--- src/rtl/cube_arbiter.sv ---
// cube_arbiter
// Shares one pipelined cube core among N_REQ requesters. Each requester hands
// over a XW-bit operand with valid/ready, the arbiter picks one per cycle in
// round-robin order, registers the operand into the core, and follows the
// operation through the core with an index tag pipeline so the result lands
// in that requester's result register, held until acknowledged.
//
// Ports:
//   clk, rst_n          - clock (rising edge), synchronous active-low reset
//   req_valid[N_REQ]    - requester i presents an operand
//   req_x[N_REQ*XW]     - operands, requester i at [i*XW +: XW]
//   req_ready[N_REQ]    - one-hot grant (combinational)
//   core_x[XW]          - registered operand to the cube core
//   core_y[YW]          - cube core result, LAT clocks after core_x
//   rsp_valid[N_REQ]    - result for requester i is held
//   rsp_y[N_REQ*YW]     - results, requester i at [i*YW +: YW]
//   rsp_ack[N_REQ]      - requester i consumes its result
//   busy                - some operation is still travelling through the core
//
// Handshake semantics: a transfer on requester i happens on the rising edge
// where req_valid[i] & req_ready[i] are both high. req_ready never depends on
// req_x, a requester may drop req_valid before it is granted, and req_x must
// stay stable while req_valid is high and no transfer has happened yet. On the
// result side, rsp_valid[i] & rsp_ack[i] at a rising edge consumes the result;
// rsp_ack[i] with rsp_valid[i] low has no effect.

module cube_arbiter #(
  parameter int N_REQ = 4,
  parameter int XW    = 7,
  parameter int YW    = 21,
  parameter int LAT   = 3
) (
  input  logic               clk,
  input  logic               rst_n,
  input  logic [N_REQ-1:0]   req_valid,
  input  logic [N_REQ*XW-1:0] req_x,
  output logic [N_REQ-1:0]   req_ready,
  output logic [XW-1:0]      core_x,
  input  logic [YW-1:0]      core_y,
  output logic [N_REQ-1:0]   rsp_valid,
  output logic [N_REQ*YW-1:0] rsp_y,
  input  logic [N_REQ-1:0]   rsp_ack,
  output logic               busy
);

  localparam int IW = (N_REQ > 1) ? $clog2(N_REQ) : 1;
  localparam int NT = LAT + 1;

  logic [IW-1:0]          last_q, last_d;
  logic [XW-1:0]          core_x_q, core_x_d;
  logic [N_REQ-1:0]       pend_q, pend_d;
  logic [N_REQ-1:0]       rsp_valid_q, rsp_valid_d;
  logic [N_REQ*YW-1:0]    rsp_y_q, rsp_y_d;
  logic [NT-1:0]          tag_vld_q, tag_vld_d;
  logic [NT-1:0][IW-1:0]  tag_idx_q, tag_idx_d;

  logic [N_REQ-1:0]       elig;
  logic [N_REQ-1:0]       gnt;
  logic [IW-1:0]          gnt_idx;
  logic                   hs;
  logic                   cap;
  logic [IW-1:0]          cap_idx;

  // Round-robin search starting just after the last granted index. Using the
  // registered rsp_valid in eligibility means an ack and a re-grant of the
  // same requester can never share a cycle.
  always_comb begin
    int            cand;
    logic [IW-1:0] cidx;
    logic          found;
    gnt     = '0;
    gnt_idx = '0;
    found   = 1'b0;
    cand    = 0;
    cidx    = '0;
    elig    = req_valid & ~pend_q & ~rsp_valid_q;
    for (int off = 1; off <= N_REQ; off++) begin
      cand = int'(last_q) + off;
      if (cand >= N_REQ) cand = cand - N_REQ;
      cidx = IW'(cand);
      if (!found && elig[cidx]) begin
        found     = 1'b1;
        gnt[cidx] = 1'b1;
        gnt_idx   = cidx;
      end
    end
  end

  assign hs      = |(req_valid & gnt);
  assign cap     = tag_vld_q[NT-1];
  assign cap_idx = tag_idx_q[NT-1];

  always_comb begin
    core_x_d    = core_x_q;
    last_d      = last_q;
    pend_d      = pend_q;
    rsp_valid_d = rsp_valid_q & ~rsp_ack;
    rsp_y_d     = rsp_y_q;
    tag_vld_d   = '0;
    tag_idx_d   = '0;

    // Tag pipeline mirrors the core latency: entry 0 lines up with core_x,
    // the last entry lines up with the matching core_y.
    tag_vld_d[0] = hs;
    tag_idx_d[0] = gnt_idx;
    for (int i = 1; i < NT; i++) begin
      tag_vld_d[i] = tag_vld_q[i-1];
      tag_idx_d[i] = tag_idx_q[i-1];
    end

    // Eligibility guarantees the captured requester has no unacked result,
    // and a granted requester is never the one being captured.
    if (cap) begin
      pend_d[cap_idx]              = 1'b0;
      rsp_valid_d[cap_idx]         = 1'b1;
      rsp_y_d[cap_idx*YW +: YW]    = core_y;
    end

    if (hs) begin
      pend_d[gnt_idx] = 1'b1;
      core_x_d        = req_x[gnt_idx*XW +: XW];
      last_d          = gnt_idx;
    end
  end

  always_ff @(posedge clk) begin
    if (!rst_n) begin
      core_x_q    <= '0;
      last_q      <= IW'(N_REQ - 1);
      pend_q      <= '0;
      rsp_valid_q <= '0;
      rsp_y_q     <= '0;
      tag_vld_q   <= '0;
      tag_idx_q   <= '0;
    end else begin
      core_x_q    <= core_x_d;
      last_q      <= last_d;
      pend_q      <= pend_d;
      rsp_valid_q <= rsp_valid_d;
      rsp_y_q     <= rsp_y_d;
      tag_vld_q   <= tag_vld_d;
      tag_idx_q   <= tag_idx_d;
    end
  end

  assign req_ready = gnt;
  assign core_x    = core_x_q;
  assign rsp_valid = rsp_valid_q;
  assign rsp_y     = rsp_y_q;
  assign busy      = |tag_vld_q;

endmodule

--- config.mk ---
export PLATFORM = ihp-sg13g2
export DESIGN_NAME = cube_arbiter
export DESIGN_NICKNAME = d
export VERILOG_FILES = /design/src/rtl/cube_arbiter.sv
export SDC_FILE = /design/constraint.sdc
export NUM_CORES = 1
export LEC_CHECK = 0
export BUFFER_PORTS_ARGS = -buffer_cell sg13g2_buf_2
export CAP_MARGIN = 30
export CORE_MARGIN = 24
export CORE_UTILIZATION = 30
export CTS_BUF_LIST = sg13g2_buf_16
export DETAILED_ROUTE_END_ITERATION = 7
export PLACE_DENSITY = 0.53
export SLEW_MARGIN = 10
export SYNTH_ARGS = -nofsm -noshare
export SYNTH_HDL_FRONTEND = slang
export SYNTH_SLANG_ARGS = --single-unit
--- constraint.sdc ---
create_clock -name clk -period 1.2 [get_ports clk]
set_input_delay 0.18 -clock clk [delete_from_list [all_inputs] [get_ports clk]]
set_output_delay 0.18 -clock clk [all_outputs]
set_load 0.03 [all_outputs]
==> results.toml <==
[synthesis]
avgSynthCellArea_um2 = 18.2
ys_warn_count = 1
yosysSeqAreaShare_pct = 60.3
synth_top_flop_cell = "dfrbpq_1"
netlist_area_um2 = 9180
synth.distinct_cells = 29
ys_seq_elements = 113
synthCells = 505

[sta]
rsz0062_at_grt = "true"
post-route-period-util_pct = 116
finalHoldViolCount = 0
clock_skew_ns = 0.00452
relSlewSlack_pct = 91.5
timing.final.max_slew_violations = 0
setup_violations = 15
min_period_ns = 1.39
setup_slack_ns = -0.189
worst_pin_slew_ns = 0.213
fmax_ghz = 0.720
drv_fanout = 1
fin_setup_tns_ns = -1.63

[routing]
final_antenna_net_count = 0
wl_metal4_um = 339
wl_metal2_um = 12400
wl_metal3_um = 11100
top_layer = "Metal4"
drt-pass1-iter-count = 4
vias = 4503
drtIter0Drc = 154
totalWireLength_um = 23900
viasPerCell = 4.99
drcViolationCount = 0
avgRoutedWirePerCell_um = 26.5

[setup_path]
cp_max_fo = 3
crit_chain = "nor2_2 > buf_2 > nand2_2 > o21ai_1 > a22oi_1 > a21o_1 > and2_2 > buf_8"
critPathMaxStageDelay_ns = 0.18
r2r_end = "core_x[6]$_SDFFE_PN0P_"
crit_path_end_kind = "output port"
crit_type = "flop to output port"
reg2reg_slack_ns = -0.15
reg2reg_from = "rsp_valid[3]$_SDFF_PN0_"
crit_path_start_kind = "flop"
crit_required_ns = 1.02
path_buf_inv = 2
arrival_ns = 1.21
crit_family = "compound AO/OA/AOI/OAI gates"
r2r_cells = 9
crit_slowest_cell = "dfrbpq_2"

[die]
core_area_um2 = 29700
dieHeight_um = 223
start_util_pct = 30.9
io_pins = 159
die_x_um = 223
taps = 0
die_area_um2 = 49700
row_count = 45

[grt]
track_usage_pct = 6.49
overflow = 0
grt_max_degree = 17
first_global_vias = 4949
grt_pass1_wl_um = 35600
antenna_found_initial = 0

[pwr]
swShare_pct = 17.2
vdd_drop_max_v = 0.0137
leakagePower_nw = 1070
pwr-share-seq_pct = 38.0
power_density_nw_per_um2 = 981
p_comb_share_pct = 6.4
pwr-share-clk_pct = 55.6
power.internal_mw = 11.6
switchingPower_mw = 2.42

[cells_and_area]
final_common_cell = "buf_2"
final_cell_mix = "buf_2 (172), nand2_1 (126), tiehi (113)"
diodes = 0
fillers = 1751
drive_gt1_share_pct = 27.7
area_growth_pct = 55.9
num-nets-final = 948
utilization_pct = 48.2
stdcell_area_um2 = 14300

[min_path]
holdPathStages = 3
min_to = "rsp_y[14]$_SDFFE_PN0P_"
hold_start = "core_y[14]"
worstHoldPathType = "input pin to flop"

[cts]
ctsHtreeMaxLevel = 5
hold_buffers = 0
clock-sinks = 113
clkSlewWorstSetupHoldPaths_ns = 0.02
cts.path.max_buffers = 3
cts_buffers = 49
cts-root-buf = "buf_16"
cts_tree = "done"
clk_latency_ns = 0.28

[placement]
post_dp_cell_area_um2 = 11800
dp_hpwl_um = 18900
io_buffers = 158
place_congestion = 0.572
place_ws_ns = -0.0804

[run]
cap_viol_max_count = 0

[status]
status = "finished, violations left"
violations = "max-fanout violations, negative setup slack"
## cells by family after synthesis
group | after synthesis | share of synthesized area [%]
AO/OA/AOI/OAI | 99 | 10.3
buffers and inverters | 43 | 3.64
flip-flops | 113 | 60.3
multiplexers | 35 | 6.92
other | 1 | 0.0791
AND/OR/NAND/NOR | 214 | 18.7
## tightest hold or removal path: stages
cell     delay, ns
buf_2         0.07
nand2_1       0.04
a21oi_1       0.05
## power groups by stage
stage          clock network, mW  registers (mW)  logic [mW]
2_1_floorplan                  0            5.42       0.438
3_3_place_gp                   0            5.36       0.811
3_5_place_dp                   0            5.36       0.824
4_1_cts                     7.90            5.33       0.882
5_1_grt                     8.11            5.34       0.983
6_report                    7.81            5.33       0.901
## layout make-up
| cell class | instances | area, µm² | area share (%) |
|---|---|---|---|
| Timing Repair Buffer | 256 | 2260 | 15.8 |
| Tie cell | 113 | 820 | 5.73 |
| Inverter | 8 | 47.2 | 0.330 |
| Clock buffer | 49 | 2220 | 15.5 |
| Multi-Input combinational cell | 348 | 3330 | 23.3 |
| Sequential cell | 113 | 5540 | 38.7 |
| Clock inverter | 16 | 87.1 | 0.609 |
## per-stage QoR
stage                     std cells  hold WS, ns  total power, mW
after floorplan                 617        0.249             5.86
after global placement          820        0.251             6.17
after detailed placement        820        0.252             6.19
after CTS                       900       0.0598             14.1
after global routing            903       0.0663             14.4
final                           903       0.0971             14.0
## layer usage
metal   track usage (%)  vias up
Metal3             10.7       69
Metal2             15.6     1970
Metal1                -     2464
Metal4           0.0805        0
Metal5                0        -
## synthesized netlist by cell type (2+ instances only)
master / instances / area share [%]
a21oi_1: 72 / 7.1
nand2_1: 129 / 10
nor2b_1: 3 / 0.30
and2_1: 34 / 3.4
buf_1: 30 / 2.4
dfrbpq_1: 113 / 60
mux2_1: 35 / 6.9
a22oi_1: 11 / 1.3
nor2_1: 10 / 0.79
o21ai_1: 10 / 0.99
a221oi_1: 5 / 0.79
buf_2: 2 / 0.20
nand2b_1: 5 / 0.49
nand3_1: 22 / 2.2
nor2_2: 3 / 0.36
inv_1: 7 / 0.42
buf_4: 2 / 0.32
## state kept, by name, indices dropped and copies added (netlist names)
signal and cells:
rsp_valid 4, tag_idx_d 6, pend_q 4, tag_vld_q 4, last_q 2, cap_idx 2
rsp_y 84, core_x 7
## worst max-delay path by stage
stage / slack, ns / end / cells after the start / from
after global placement: -0.04 / core_x[1]$_SDFFE_PN0P_ / 9 / req_valid[1]
after detailed placement: -0.08 / core_x[6]$_SDFFE_PN0P_ / 8 / pend_q[3]$_SDFF_PN0_
after CTS: -0.20 / req_ready[1] / 8 / rsp_valid[3]$_SDFF_PN0_
after floorplan: -0.07 / core_x[3]$_SDFFE_PN0P_ / 8 / rsp_valid[3]$_SDFF_PN0_
final: -0.19 / req_ready[1] / 8 / rsp_valid[3]$_SDFF_PN0_
after global routing: -0.25 / req_ready[1] / 8 / rsp_valid[3]$_SDFF_PN0_
## what timing repair did
action	4_1_cts	5_1_grt
endpoints found under the hold margin	0	0
pin swaps	17	9
endpoints found under the setup margin	21	33
setup buffers	41	3
resized for setup	13	10
(Power assumes the default switching activity.)
